--- src/rtl/sid_env_mul_scheduler.sv ---
// rtl/sid_env_mul_scheduler.sv - one shared 8x8 shift-and-add multiplier scaling every SID voice by its envelope
module sid_env_mul_scheduler #(
  parameter int NUM_VOICES = 3,
  parameter int SW         = (NUM_VOICES > 1) ? $clog2(NUM_VOICES) : 1
) (
  input  logic                    clk,
  input  logic                    rst,
  input  logic [NUM_VOICES*8-1:0] wave_in,
  input  logic [NUM_VOICES*8-1:0] env_in,
  input  logic [NUM_VOICES-1:0]   voice_en,
  output logic [NUM_VOICES*8-1:0] voice_out,
  output logic [NUM_VOICES-1:0]   out_valid,
  output logic                    busy,
  output logic [SW-1:0]           slot
);

  typedef enum logic [1:0] {IDLE, LOAD, MUL, STORE} state_t;

  state_t        state, state_nx;
  logic [SW-1:0] ptr;
  logic [SW-1:0] slot_inc;
  logic [7:0]    a_q;
  logic [16:0]   sreg;
  logic [2:0]    step;
  logic [8:0]    acc_sum;
  logic [7:0]    wave_sel, env_sel;
  logic [SW:0]   pick_idle, pick_next;

  // Round-robin search: {found, index} of the first enabled voice at or after start, wrapping.
  function automatic logic [SW:0] pick(input logic [SW-1:0] start, input logic [NUM_VOICES-1:0] en);
    logic [SW:0]           r;
    logic [NUM_VOICES-1:0] t;
    int                    idx;
    r = '0;
    for (int k = NUM_VOICES - 1; k >= 0; k--) begin
      idx = (int'(start) + k) % NUM_VOICES;
      t   = en >> idx;
      if (t[0]) r = {1'b1, SW'(idx)};
    end
    return r;
  endfunction

  always_comb begin
    slot_inc  = SW'((int'(slot) + 1) % NUM_VOICES);
    pick_idle = pick(ptr, voice_en);
    pick_next = pick(slot_inc, voice_en);
    wave_sel  = 8'(wave_in >> (32'd8 * 32'(slot)));
    env_sel   = 8'(env_in >> (32'd8 * 32'(slot)));
    acc_sum   = sreg[16:8] + (sreg[0] ? {1'b0, a_q} : 9'd0);
  end

  always_ff @(posedge clk or posedge rst) begin
    if (rst) state <= IDLE;
    else     state <= state_nx;
  end

  always_comb begin
    state_nx = state;
    case (state)
      IDLE:    if (pick_idle[SW]) state_nx = LOAD;
      LOAD:    state_nx = MUL;
      MUL:     if (step == 3'd7) state_nx = STORE;
      STORE:   state_nx = pick_next[SW] ? LOAD : IDLE;
      default: state_nx = IDLE;
    endcase
  end

  always_ff @(posedge clk or posedge rst) begin
    if (rst) begin
      slot <= '0;
      ptr  <= '0;
      a_q  <= '0;
      sreg <= '0;
      step <= '0;
    end else begin
      case (state)
        IDLE: if (pick_idle[SW]) slot <= pick_idle[SW-1:0];
        LOAD: begin
          a_q  <= wave_sel;
          sreg <= {9'd0, env_sel};
          step <= '0;
        end
        MUL: begin
          sreg <= {1'b0, acc_sum, sreg[7:1]};
          step <= step + 3'd1;
        end
        STORE: begin
          if (pick_next[SW]) slot <= pick_next[SW-1:0];
          else               ptr  <= slot_inc;
        end
        default: ;
      endcase
    end
  end

  // Disable clears the output and wins over a store landing in the same cycle.
  for (genvar i = 0; i < NUM_VOICES; i++) begin : g_voice
    logic [7:0] vout_r;
    logic       vld_r;
    always_ff @(posedge clk or posedge rst) begin
      if (rst) begin
        vout_r <= '0;
        vld_r  <= 1'b0;
      end else begin
        vld_r <= (state == STORE) && voice_en[i] && (slot == SW'(i));
        if (!voice_en[i])                               vout_r <= '0;
        else if ((state == STORE) && (slot == SW'(i))) vout_r <= sreg[15:8];
      end
    end
    assign voice_out[i*8 +: 8] = vout_r;
    assign out_valid[i]        = vld_r;
  end

  assign busy = (state != IDLE);

endmodule

--- config.mk ---
export PLATFORM = asap7
export DESIGN_NAME = sid_env_mul_scheduler
export DESIGN_NICKNAME = d
export VERILOG_FILES = /design/src/rtl/sid_env_mul_scheduler.sv
export SDC_FILE = /design/constraint.sdc
export NUM_CORES = 1
export LEC_CHECK = 0
export BUFFER_PORTS_ARGS = -buffer_cell BUFx2_ASAP7_75t_R
export CAP_MARGIN = 40
export CORE_ASPECT_RATIO = 1.5
export CORE_MARGIN = 1.5
export CORE_UTILIZATION = 44
export CORNER = BC
export DETAILED_ROUTE_END_ITERATION = 16
export GPL_TIMING_DRIVEN = 1
export PLACE_DENSITY = 0.78
export SYNTH_ARGS = -nofsm -noshare
export SYNTH_HDL_FRONTEND = slang
export SYNTH_SLANG_ARGS = --single-unit
--- constraint.sdc ---
# times in ps, capacitances in fF
create_clock -name clk -period 440 [get_ports clk]
set_clock_uncertainty 15 [all_clocks]
set_input_delay 44 -clock clk [delete_from_list [all_inputs] [get_ports clk]]
set_output_delay 44 -clock clk [all_outputs]
set_load 0.5 [all_outputs]
# Word level (Yosys, flattened, before mapping)
# Cells that the tools add are included.
# W data, S select, Z words.
# totals
regBits	61
input_bits	53
output_inout_bits	30
wordCells	86
# classes
add_sub_neg	7
div	7
eq_ne	12
shift	8
n_mux	22
bitwise	1
reduce_logical	17
# ops
cell	count
$shr A3 B32 Y1	6
$mod A32 B3 Y32 const B	5
$mod A3 B3 Y32 const B	2
$mux W8	7
$shr A24 B5 Y8	2
$pmux W17 S2	1
$mux W3	6
$add A2 B1 Y3 const B	3
$add A9 B8 Y9	1
$logic_and A1 B1 Y1	9
$mux W2	4
$pmux W2 S4	1
$add A2 B2 Y3 const B	2
$eq A2 B2 Y1 const B	3
$ne A2 B1 Y1 const B	3
$ne A2 B2 Y1 const B	3
$pmux W3 S2	1
$reduce_bool A2 Y1	3
$eq A2 B1 Y1 const B	2
$logic_not A2 Y1	2
$pmux W2 S2	1
$reduce_and A2 Y1	2
$add A3 B1 Y3 const B	1
$eq A3 B3 Y1 const B	1
3 further kinds	3

# Logic depth before layout (Yosys ltp)
# Gate-level depths: netlist (run 1).
# depth
word_depth	10
ltp_mapped	7
depth_no_buf	6

# Worst setup path before layout (run 1)
# Ideal clock, no wire load.
# synth_path
path_type	register to register
from	register sreg[0]
to	register sreg[14]
setup_ps	14.5
arrival_time_ps	169.5
required_time_ps	410.5
setup_slack_ps	241.0
stages_incl_launch_ff	7
n_path_buf	1
synth_period_minus_slack_ps	199.0
path_cell_list	DFFASRHQNx1 -> BUFx3 -> OAI21x1 -> AND4x1 -> AND4x2 -> OA31x2 -> OR3x2
# synth_via
elab_chain_cells	3
# synth_rtl
item	line	source
start: declaration	23	logic [16:0] sreg;
start signal: assignment	80	sreg <= {9'd0, env_sel};
start signal: assignment	84	sreg <= {1'b0, acc_sum, sreg[7:1]};
$mux W8	49	acc_sum = sreg[16:8] + (sreg[0] ? {1'b0, a_q} : 9'd0);
$add A9 B8 Y9	49	
$pmux W17 S2	76	case (state)
# Every way passes these cells. The select of a mux whose other input is x is not followed.
# A chain may end at the register's enable or synchronous reset.

# Worst setup path after layout (run 1)
# layout_path
from	register sreg[0]
to	register sreg[11]
# Same word-level chain as after synthesis.

==> metrics.md, run 1 <==
| Metric | Value |
|---|---|
| Status | complete, but fails checks |
| Post-Place Cells | about 600 |
| Total clock sinks | 60 |
| Final cycle utilization of the critical path | 0.581 |
| Io pins | slightly above 80 |
| M3 wire length | between 600 and 700 microns |
| Largest net degree at the start of global routing | 33 |
| Worst EP required | ~460 ps |
| CP bufs+invs | 0 |
| Vias per cell | 6.56 |
| Final setup vio count | 0 |
| Initial Utilization | 0.450 |
| N_diodes | 0 |
| Final hold slack | -1.27 ps |
| Final-report hold violation count | 4 |
| Worst skew pair latency | 46 ps |
| Area grow syn2layout | 19.9% |
| CTS HTree Levels | 3 |
| Failing checks | hold timing |
| Horiz. Die Dim | around 12 microns |
| Die area | between 200 and 250 sq um |
| Worst-margin pin slew | 136 ps |
| M4 WL | about 110 microns |
| Leak Pwr | 30.9 nW |
| NumNets Final | 565 |
| Period minus WS final | about 260 ps |
| Register bit total from synthesis | 60 |
| Routed Antenna Nets | 0 |
| TritonRoute pass-1 iters | 4 |
| Placed cell areas | between 60 and 70 sq um |
| WP data arrival | between 200 and 300 ps |
| Ratio of cells with drive above 1 in the final layout | 0.368 |
| Non-filler cells, final | roughly 620 |
| Worst relative slew slack | 0.575 |
| Tot GR Track Use | 0.0716 |
| Worst IR Drop VDD | ~4000 uV |
| RSZ-0062 raised after global routing | false |
| Post-CTS sizing | 0 |
| Vias in the first global route | just under 4000 |
| Die Ht | 16.8 microns |
| Sequential share of the synthesized area | 0.408 |
| Cells after synthesis | 390 |
| Main synth FF type | DFFASRHQNx1 |
| Crit path max-delay family | flip-flops |
| Startpoint Class | register |
| Setup TNS | 0 ps |
| Final WL | 1180 microns |
| Drt drc | 0 |
| CP Class | register to register |
| Synthesized area | 55.8 sq um |
| MaxCap Viol Count | 0 |
| Utilization after layout | 0.540 |
| PortBufs | just over 80 |
| Largest stage delay on the critical path | slightly below 100 ps |
| First-pass GRT wire length | between 1500 and 2000 microns |
| YS warnings | 1 |
| Cell variety after synth | between 40 and 50 |
| WL M2 | about 360 microns |
| CTS buffer count | 9 |
| Slew Limit Fails | 0 |
| Core Footprint | 124 sq um |
| Post-DP HPWL | ~940 microns |
| Design Area, Final | about 67 sq um |
| Fillers | 671 |
| Gr ovfl total | 0 |
| TritonCTS clock tree | done |
| Root buffer cell | BUFx4 |
| HP Class | input pin to asynchronous set/reset pin |
| Critical Path Sink Type | register |
| DR iter-0 viols | 97 |
| # hold bufs at CTS | 0 |
| Worst path cell trace | NOR3x1, NOR2x1, AO32x1, XNOR2x1, AO22x1 |
| Drt wl/cell | approximately 1.9 microns |
| Syn_area_per_cell | approximately 0.14 sq um |
| Peak Freq | ~3900 MHz |
| Power Density | around 18000 nW/um^2 |
| Worst-path cell with the longest stage delay | DFFASRHQNx1 |
| Worst Path Max Fanout | 22 |
| Worst-path clk slew | between 15 and 20 ps |
| Ys async rst share | 1.00 |
| Row count | 50 |
| Setup Buffers After CTS | 0 |
| Vias | about 4000 |
| Clock Path Buffers | 2 |
| Gpl congestion | ~0.57 |
[cells in the final DEF, fill, tap and decap left out, types with 7 or more instances in the layout]
cell type	n
OAI21x1	10
NAND2x1	10
DFFASRHQNx1	60
OR2x2	7
BUFx4	9
INVx1	57
OA211x2	9
OR3x1	11
AND2x2	24
BUFx2	82
TIEHIx1	60
AO21x1	33
NOR2x1	10
OAI22x1	26
XNOR2x2	8
OA21x2	17
AO22x1	7
AO221x1	14
AO32x1	8
[registers in the layout, summed over array words and instances, names as in the netlist]
| name | count |
|---|---|
| slot | 2 |
| sreg | 16 |
| a_q | 8 |
| step | 3 |
| ptr | 2 |
| state | 2 |
| g_voice.vout_r | 24 |
| g_voice.vld_r | 3 |
[cells in the mapped netlist, types with 2 or more instances]
master,number,area (sq um)
MAJx2,3,0.394
AO211x2,3,0.700
AND3x1,3,0.262
NAND3x1,2,0.321
AND4x1,2,0.204
OR2x2,7,0.612
BUFx2,20,1.46
AO31x2,2,0.467
XNOR2x1,2,0.350
DFFASRHQNx1,60,22.7
OAI22x1,26,3.79
OR3x2,2,0.204
OAI21x1,10,1.17
OR3x4,2,0.262
OA21x2,17,1.74
AND2x2,24,2.10
AOI22x1,3,0.437
BUFx6f,5,0.729
INVx2,4,0.233
BUFx3,4,0.350
OR3x1,11,0.962
NOR2x1,10,0.875
AOI21x1,2,0.233
INVx1,58,2.54
XNOR2x2,8,1.28
AO32x1,8,0.933
NAND2x1,10,0.875
OA211x2,9,1.05
AO21x1,33,2.89
BUFx4f,3,0.350
OR4x1,3,0.306
AO22x1,7,0.919
OA31x2,3,0.656
AO221x1,14,2.04
[metal layers]
layer  part of all wire  global-route usage  vias up
M2                 0.31               0.129     2212
M5                0.043              0.0255        0
M6                    0                   0        0
M4                0.095              0.0275       52
M3                 0.55               0.164      247
M7                    0                   0        -
M1                    -                   -     1536
[per-stage QoR]
step / power, mW / setup slack [ps] / hold WS [ps]
finish: 1.18 / 184 / -1.27
detailed placement: 0.988 / 188 / 23.8
global route: 1.22 / 174 / 0.346
CTS: 1.18 / 186 / 1.53
floorplan: 0.949 / 241 / 22.3
global placement: 0.976 / 192 / 23.7
[power by group]
group	total (mW)	switching, mW	internal [mW]
combinational	0.617	0.294	0.323
clock	0.192	0.0829	0.109
sequential	0.369	0.120	0.249
total	1.18	0.497	0.681
[area by class of cell]
cell class / count / area (sq um) / area share
multi-input combinational: 235 / 27.4 / 0.409
inverter: 62 / 2.78 / 0.0416
clock buffer: 13 / 1.79 / 0.0268
tie: 60 / 2.62 / 0.0392
timing repair buffer: 84 / 6.39 / 0.0954
clock inverter: 3 / 0.292 / 0.00436
tap: 100 / 2.92 / 0.0436
sequential: 60 / 22.7 / 0.340
[worst register-to-register path, stage delays in order, from the launching register on]
cell and delay [ps]:
DFFASRHQNx1 99, NOR3x1 38, NOR2x1 20, AO32x1 32
XNOR2x1 21, AO22x1 17
[logic make-up after synthesis]
logic type	count (synthesis)	synth area share
buffers and inverters	94	0.101
xor gates and xnor gates	12	0.0353
other	1	0.000784
AOI/OAI and AO/OA	140	0.313
DFF	60	0.408
adders and majority gates	3	0.00705
and+or+nand+nor	80	0.135
[worst paths after layout]
path	depth (start not counted)	from	slack, ps	endpoint
worst max register to register	5	sreg[0]	184	sreg[11]
worst min register to register	1	g_voice[0].vout_r[7]	24	g_voice[0].vout_r[7]
worst min-delay path	2	rst	-1	ptr[1]
worst max-delay path	5	sreg[0]	184	sreg[11]
max in group asynchronous	3	rst	345	sreg[11]
min in group clk	3	wave_in[16]	8	a_q[0]
Note: power is estimated with default switching activity, not from simulation.
==> run 2, diff against run 1 <==
- PLACE_DENSITY: 0.78 -> 0.81
- clock period: 440 -> 220 ps (I/O delays scaled with it)
==> run 2 against run 1 <==
Net effect:
- non-clock buffer count is 59 higher
- clock power is 51% higher
- critical path depth stayed put
- die area stayed put
- via count is 7.9% higher
- final area is 5.9% higher
- clock-buffer cell count is 2 lower
- total power is 100% higher
- largest cell class unchanged
- flip-flop and latch count stayed put
- wire length is 5.3% higher
- largest power group unchanged
- core utilization is 3.2 points higher
- the flow now finishes without violations
==> metrics.md, run 2 (synthesis results as in run 1) <==
| Metric | Value |
|---|---|
| Post-DP HPWL | 970 microns (+2.8%) |
| Final-report hold violation count | 0 (-4) |
| Fillers | 620 (-7.6%) |
| Worst Path Max Fanout | 16 (-27%) |
| CTS HTree Levels | 3 (unchanged) |
| Startpoint Class | register |
| HP Class | input pin to asynchronous set/reset pin |
| Io pins | 83 (unchanged) |
| Horiz. Die Dim | 12.2 microns (unchanged) |
| MaxCap Viol Count | 0 (unchanged) |
| Root buffer cell | BUFx4 |
| Peak Freq | 4690 MHz (+20%) |
| M3 wire length | 684 microns (+4.6%) |
| Vias | 4367 (+7.9%) |
| Row count | 50 (unchanged) |
| Area grow syn2layout | 27.0% |
| TritonCTS clock tree | done |
| DR iter-0 viols | 77 (-21%) |
| Non-filler cells, final | 676 (+9.6%) |
| Worst-path clk slew | 17 ps (about the same) |
| Most flops, register | g_voice.vout_r |
| Leak Pwr | 33.9 nW (+9.7%) |
| First-pass GRT wire length | 2000 microns (+5.0%) |
| Tot GR Track Use | 0.0746 (+0.00294) |
| Most frequent cells in the layout | BUFx2 (126), DFFASRHQNx1 (60), TIEHIx1 (60), INVx1 (58), AO21x1 (33) |
| Initial Utilization | 0.450 (unchanged) |
| Worst-margin pin slew | 88.6 ps (-47.4 ps) |
| Total power | 2.39 mW (+100%) |
| Period minus WS final | 213 ps (-42.5 ps) |
| Largest regs | g_voice.vout_r (24), sreg (16), a_q (8) |
| Die area | 205 sq um (unchanged) |
| Utilization after layout | 0.572 (+0.0319) |
| Worst skew pair latency | 47 ps (about the same) |
| Die Ht | 16.8 microns (unchanged) |
| Drt drc | 0 (unchanged) |
| Final WL | 1240 microns (+5.3%) |
| N_diodes | 0 (unchanged) |
| WL M2 | 379 microns (+4.4%) |
| Final cycle utilization of the critical path | 0.968 (+0.388) |
| TritonRoute pass-1 iters | 4 (unchanged) |
| Post-CTS sizing | 0 (unchanged) |
| Post-Place Cells | 618 (+2.8%) |
| Drt wl/cell | 1.84 microns (-3.9%) |
| Largest net degree at the start of global routing | 34 (+3.0%) |
| Ratio of cells with drive above 1 in the final layout | 0.431 (+0.0631) |
| Worst EP required | 237 ps (-220 ps) |
| CP Class | register to register |
| Power Density | 33800 nW/um^2 (+92%) |
| Gr ovfl total | 0 (unchanged) |
| Setup TNS | 0 ps (unchanged) |
| PortBufs | 82 (unchanged) |
| Status | finished clean |
| Worst relative slew slack | 0.723 (+0.148) |
| M4 WL | 123 microns (+9.8%) |
| Vias per cell | 6.46 (-1.5%) |
| Worst-path cell with the longest stage delay | DFFASRHQNx1 |
| Clock Path Buffers | 2 (unchanged) |
| Most common cell after layout, fill and taps aside | BUFx2 |
| Worst path cell trace | INVx2, AND2x2, AO221x1, BUFx2, AO32x1 |
| Gpl congestion | 0.554 (-3.0%) |
| Final setup vio count | 0 (unchanged) |
| Total clock sinks | 60 (unchanged) |
| Slew Limit Fails | 0 (unchanged) |
| Worst IR Drop VDD | 8440 uV (+110%) |
| NumNets Final | 624 (+10%) |
| WP data arrival | 230 ps (-42 ps) |
| Largest stage delay on the critical path | 64 ps (-36 ps) |
| Routed Antenna Nets | 0 (unchanged) |
| Largest register FFs | 24 (unchanged) |
| Final hold slack | 0.744 ps (+2.02 ps) |
| Critical Path Sink Type | register |
| RSZ-0062 raised after global routing | false |
| CTS buffer count | 9 (unchanged) |
| Core Footprint | 124 sq um (unchanged) |
| Vias in the first global route | 4154 (+6.1%) |
==> run 2: metrics by stage <==
step / area (sq um) / setup slack [ps]
after global routing: 70.9 / 0.577
after floorplan: 58.4 / 21.0
after CTS: 70.7 / 6.26
after global placement: 66.3 / 20.2
final: 70.9 / 6.98
after detailed placement: 66.3 / 17.5
==> run 2: layout make-up <==
| class | count | area [sq um] | share of cell area |
|---|---|---|---|
| multi-input combinational | 235 | 27.4 | 0.386 |
| sequential | 60 | 22.7 | 0.321 |
| timing repair buffer | 143 | 10.9 | 0.154 |
| tap | 100 | 2.92 | 0.0412 |
| inverter | 62 | 2.77 | 0.0391 |
| tie | 60 | 2.62 | 0.0370 |
| clock buffer | 11 | 1.06 | 0.0150 |
| clock inverter | 5 | 0.437 | 0.00617 |
==> run 2: final timing paths <==
path                                           start                   end  slack, ps  depth (start not counted)
worst min-delay path                             rst      g_voice[0].vld_r        0.7                          4
min in group clk                          env_in[16]               sreg[0]          3                          3
worst max register to register              state[1]               sreg[5]          7                          5
worst max-delay path                        state[1]               sreg[5]          7                          5
worst min register to register  g_voice[1].vout_r[3]  g_voice[1].vout_r[3]         24                          1
max in group asynchronous                        rst              sreg[11]        121                          5
==> run 2: critical path, delay by kind of cell (launching register included) <==
| family | cells | cell delay [ps] |
|---|---|---|
| simple gates | 1 | 37 |
| flops | 1 | 64 |
| buf+inv | 2 | 37 |
| compound gates | 2 | 40 |
==> run 2: layer usage <==
layer | global-route usage | share of wire
M4 | 0.0190 | 0.099
M3 | 0.170 | 0.55
M7 | 0 | 0
M2 | 0.140 | 0.30
M6 | 0 | 0
M5 | 0.0304 | 0.046
==> run 2: power breakdown <==
part	switching, mW	internal (mW)	leakage [nW]	total [mW]
registers	0.152	0.498	6.46	0.649
logic	0.707	0.747	26.3	1.45
clock network	0.166	0.124	1.10	0.289
==> run 2: what timing repair did <==
item	CTS	global route
hold endpoints to repair	45	1
hold buffers	40	2
endpoints found under the setup margin	0	0
setup buffers	0	0
==> run 3, diff against run 2 <==
- SETUP_SLACK_MARGIN: default -> 30.0
==> run 3 against run 2 <==
Net effect:
- sequential share of layout area decreased by 1.8 points
- combinational power increased by 14%
- critical path depth increased by 1
- total power increased by 10%
- wire length is 10% higher
- critical endpoint is now sreg[14]
- largest cell class unchanged
==> metrics.md, run 3 (synthesis results as in run 1) <==
| Metric | Value |
|---|---|
| TritonCTS clock tree | done |
| Most common cell after layout, fill and taps aside | BUFx2 |
| Drt drc | 0 (unchanged) |
| CTS buffer count | 9 (unchanged) |
| Slew Limit Fails | 0 (unchanged) |
| Largest regs | g_voice.vout_r (24), sreg (16), a_q (8) |
| Utilization after layout | 0.607 (+0.0348) |
| Final WL | 1370 microns (+10%) |
| Tot GR Track Use | 0.0784 (+0.00383) |
| Most flops, register | g_voice.vout_r |
| Die area | 205 sq um (unchanged) |
| Worst Hold Launch | wave_in[21] |
| Gr ovfl total | 0 (unchanged) |
| Power Density | 35000 nW/um^2 (+3.7%) |
| Crit Reg-Reg Startpoint | sreg[0] |
| First-pass GRT wire length | 2090 microns (+4.8%) |
| Ratio of cells with drive above 1 in the final layout | 0.476 (+0.0454) |
| Io pins | 83 (unchanged) |
| Largest net degree at the start of global routing | 39 (+15%) |
| Worst-margin pin slew | 89.9 ps (+1.32 ps) |
| Worst Path Max Fanout | 6 (-10) |
| CP endpoint | sreg[14] |
| Worst IR Drop VDD | 9990 uV (+18%) |
| HP Class | input pin to register |
| Clock Path Buffers | 2 (unchanged) |
| Gpl congestion | 0.580 (+4.7%) |
| Worst reg-to-reg path cell count | 6 (+1) |
| MaxCap Viol Count | 0 (unchanged) |
| Worst EP required | 239 ps (+2 ps) |
| Peak Freq | 4780 MHz (+1.8%) |
| Critical Path Sink Type | register |
| Largest register FFs | 24 (unchanged) |
| Final setup vio count | 0 (unchanged) |
| Die Ht | 16.8 microns (unchanged) |
| Final cycle utilization of the critical path | 0.951 (-0.0174) |
| Worst R2R Setup Slack | 11 ps (+4 ps) |
| Worst skew pair latency | 48 ps (about the same) |
| Worst relative slew slack | 0.719 (-0.00412) |
| Post-DP HPWL | 978 microns (+0.86%) |
| Vias | 4601 (+5.4%) |
| WP data arrival | 228 ps (-2 ps) |
| RSZ-0062 raised after global routing | true |
| Final-report hold violation count | 0 (unchanged) |
| TritonRoute pass-1 iters | 4 (unchanged) |
| CP Launch Point | sreg[0] |
| Routed Antenna Nets | 0 (unchanged) |
| Root buffer cell | BUFx4 |
| DR iter-0 viols | 196 (+150%) |
| Core Footprint | 124 sq um (unchanged) |
| PortBufs | 82 (unchanged) |
| Leak Pwr | 37.1 nW (+9.5%) |
| N_diodes | 0 (unchanged) |
| Total clock sinks | 60 (unchanged) |
| Startpoint Class | register |
| Row count | 50 (unchanged) |
| R2r endpoint | sreg[14] |
| CP Class | register to register |
| Setup TNS | 0 ps (unchanged) |
| Area grow syn2layout | 34.7% |
| NumNets Final | 651 (+4.3%) |
| CTS HTree Levels | 3 (unchanged) |
| Vias in the first global route | 4293 (+3.3%) |
| Status | finished clean |
| Most frequent cells in the layout | BUFx2 (126), DFFASRHQNx1 (60), TIEHIx1 (60), INVx1 (56), AO21x1 (32) |
| Vias per cell | 6.54 (+1.3%) |
| Horiz. Die Dim | 12.2 microns (unchanged) |
| Period minus WS final | 209 ps (-3.82 ps) |
| Worst-path clk slew | 16 ps (about the same) |
| Drt wl/cell | 1.95 microns (+6.1%) |
| Initial Utilization | 0.450 (unchanged) |
-- run 3: changes by cell type in the layout (fill, tap and decap cells not counted), sizes merged --
cell,delta
CKINVDC,+3
INV,-2
OR3,+2
BUF,+24
-- run 3: how the worst min path moves through the flow --
stage,endpoint,slack (ps),cells past startpoint
2_1_floorplan,g_voice[2].vout_r[1],16,2
3_3_place_gp,g_voice[0].vout_r[7],23,1
3_5_place_dp,g_voice[0].vout_r[3],24,1
4_1_cts,a_q[7],0.04,4
5_1_grt,a_q[5],2,4
6_report,a_q[5],3,4
-- run 3: critical path: stages, from the launching register on --
cell and delay, ps:
DFFASRHQNx1 55, BUFx6f 24, OA21x2 23, OR3x2 30, NOR2x1 9, AND5x1 26
OR3x2 13
-- run 3: final cells by class --
class                      count  area, sq um
inverter                      62         2.80
clock inverter                 6         1.24
sequential                    60         22.7
multi-input combinational    237         28.2
tap                          100         2.92
tie                           60         2.62
clock buffer                  10         1.15
fill                         592         48.8
timing repair buffer         168         13.5
-- run 3: where the power goes --
part / total [mW] / switching, mW / internal (mW)
sequential: 0.650 / 0.152 / 0.497
clock: 0.336 / 0.186 / 0.150
combinational: 1.65 / 0.787 / 0.861
-- run 3: what timing repair did --
action                                  4_1_cts  5_1_grt
hold endpoints to repair                     94        1
endpoints found under the setup margin       46       41
gates resized for setup                      12       12
cloned                                        2        3
setup buffers                                 7       12
pin swaps                                     3       14
hold buffers                                 43        1
-- run 3: stage by stage --
stage	instance area [sq um]	hold slack [ps]	power (mW)	std cells	worst slack, ps
detailed placement	66.4	23.8	2.06	619	16.9
CTS	73.1	0.0372	2.50	687	14.3
global route	75.2	1.69	2.71	703	8.98
floorplan	58.6	15.7	1.92	449	23.6
global placement	66.4	23.4	2.03	619	21.3
finish	75.2	2.93	2.63	703	10.8
-- run 3: layer usage --
| layer | GRT usage | wire, microns | vias up |
|---|---|---|---|
| M6 | 0 | 0 | 0 |
| M3 | 0.180 | 765 | 344 |
| M1 | - | - | 1713 |
| M5 | 0.0257 | 54 | 0 |
| M7 | 0 | 0 | - |
| M4 | 0.0281 | 138 | 57 |
| M2 | 0.143 | 414 | 2487 |
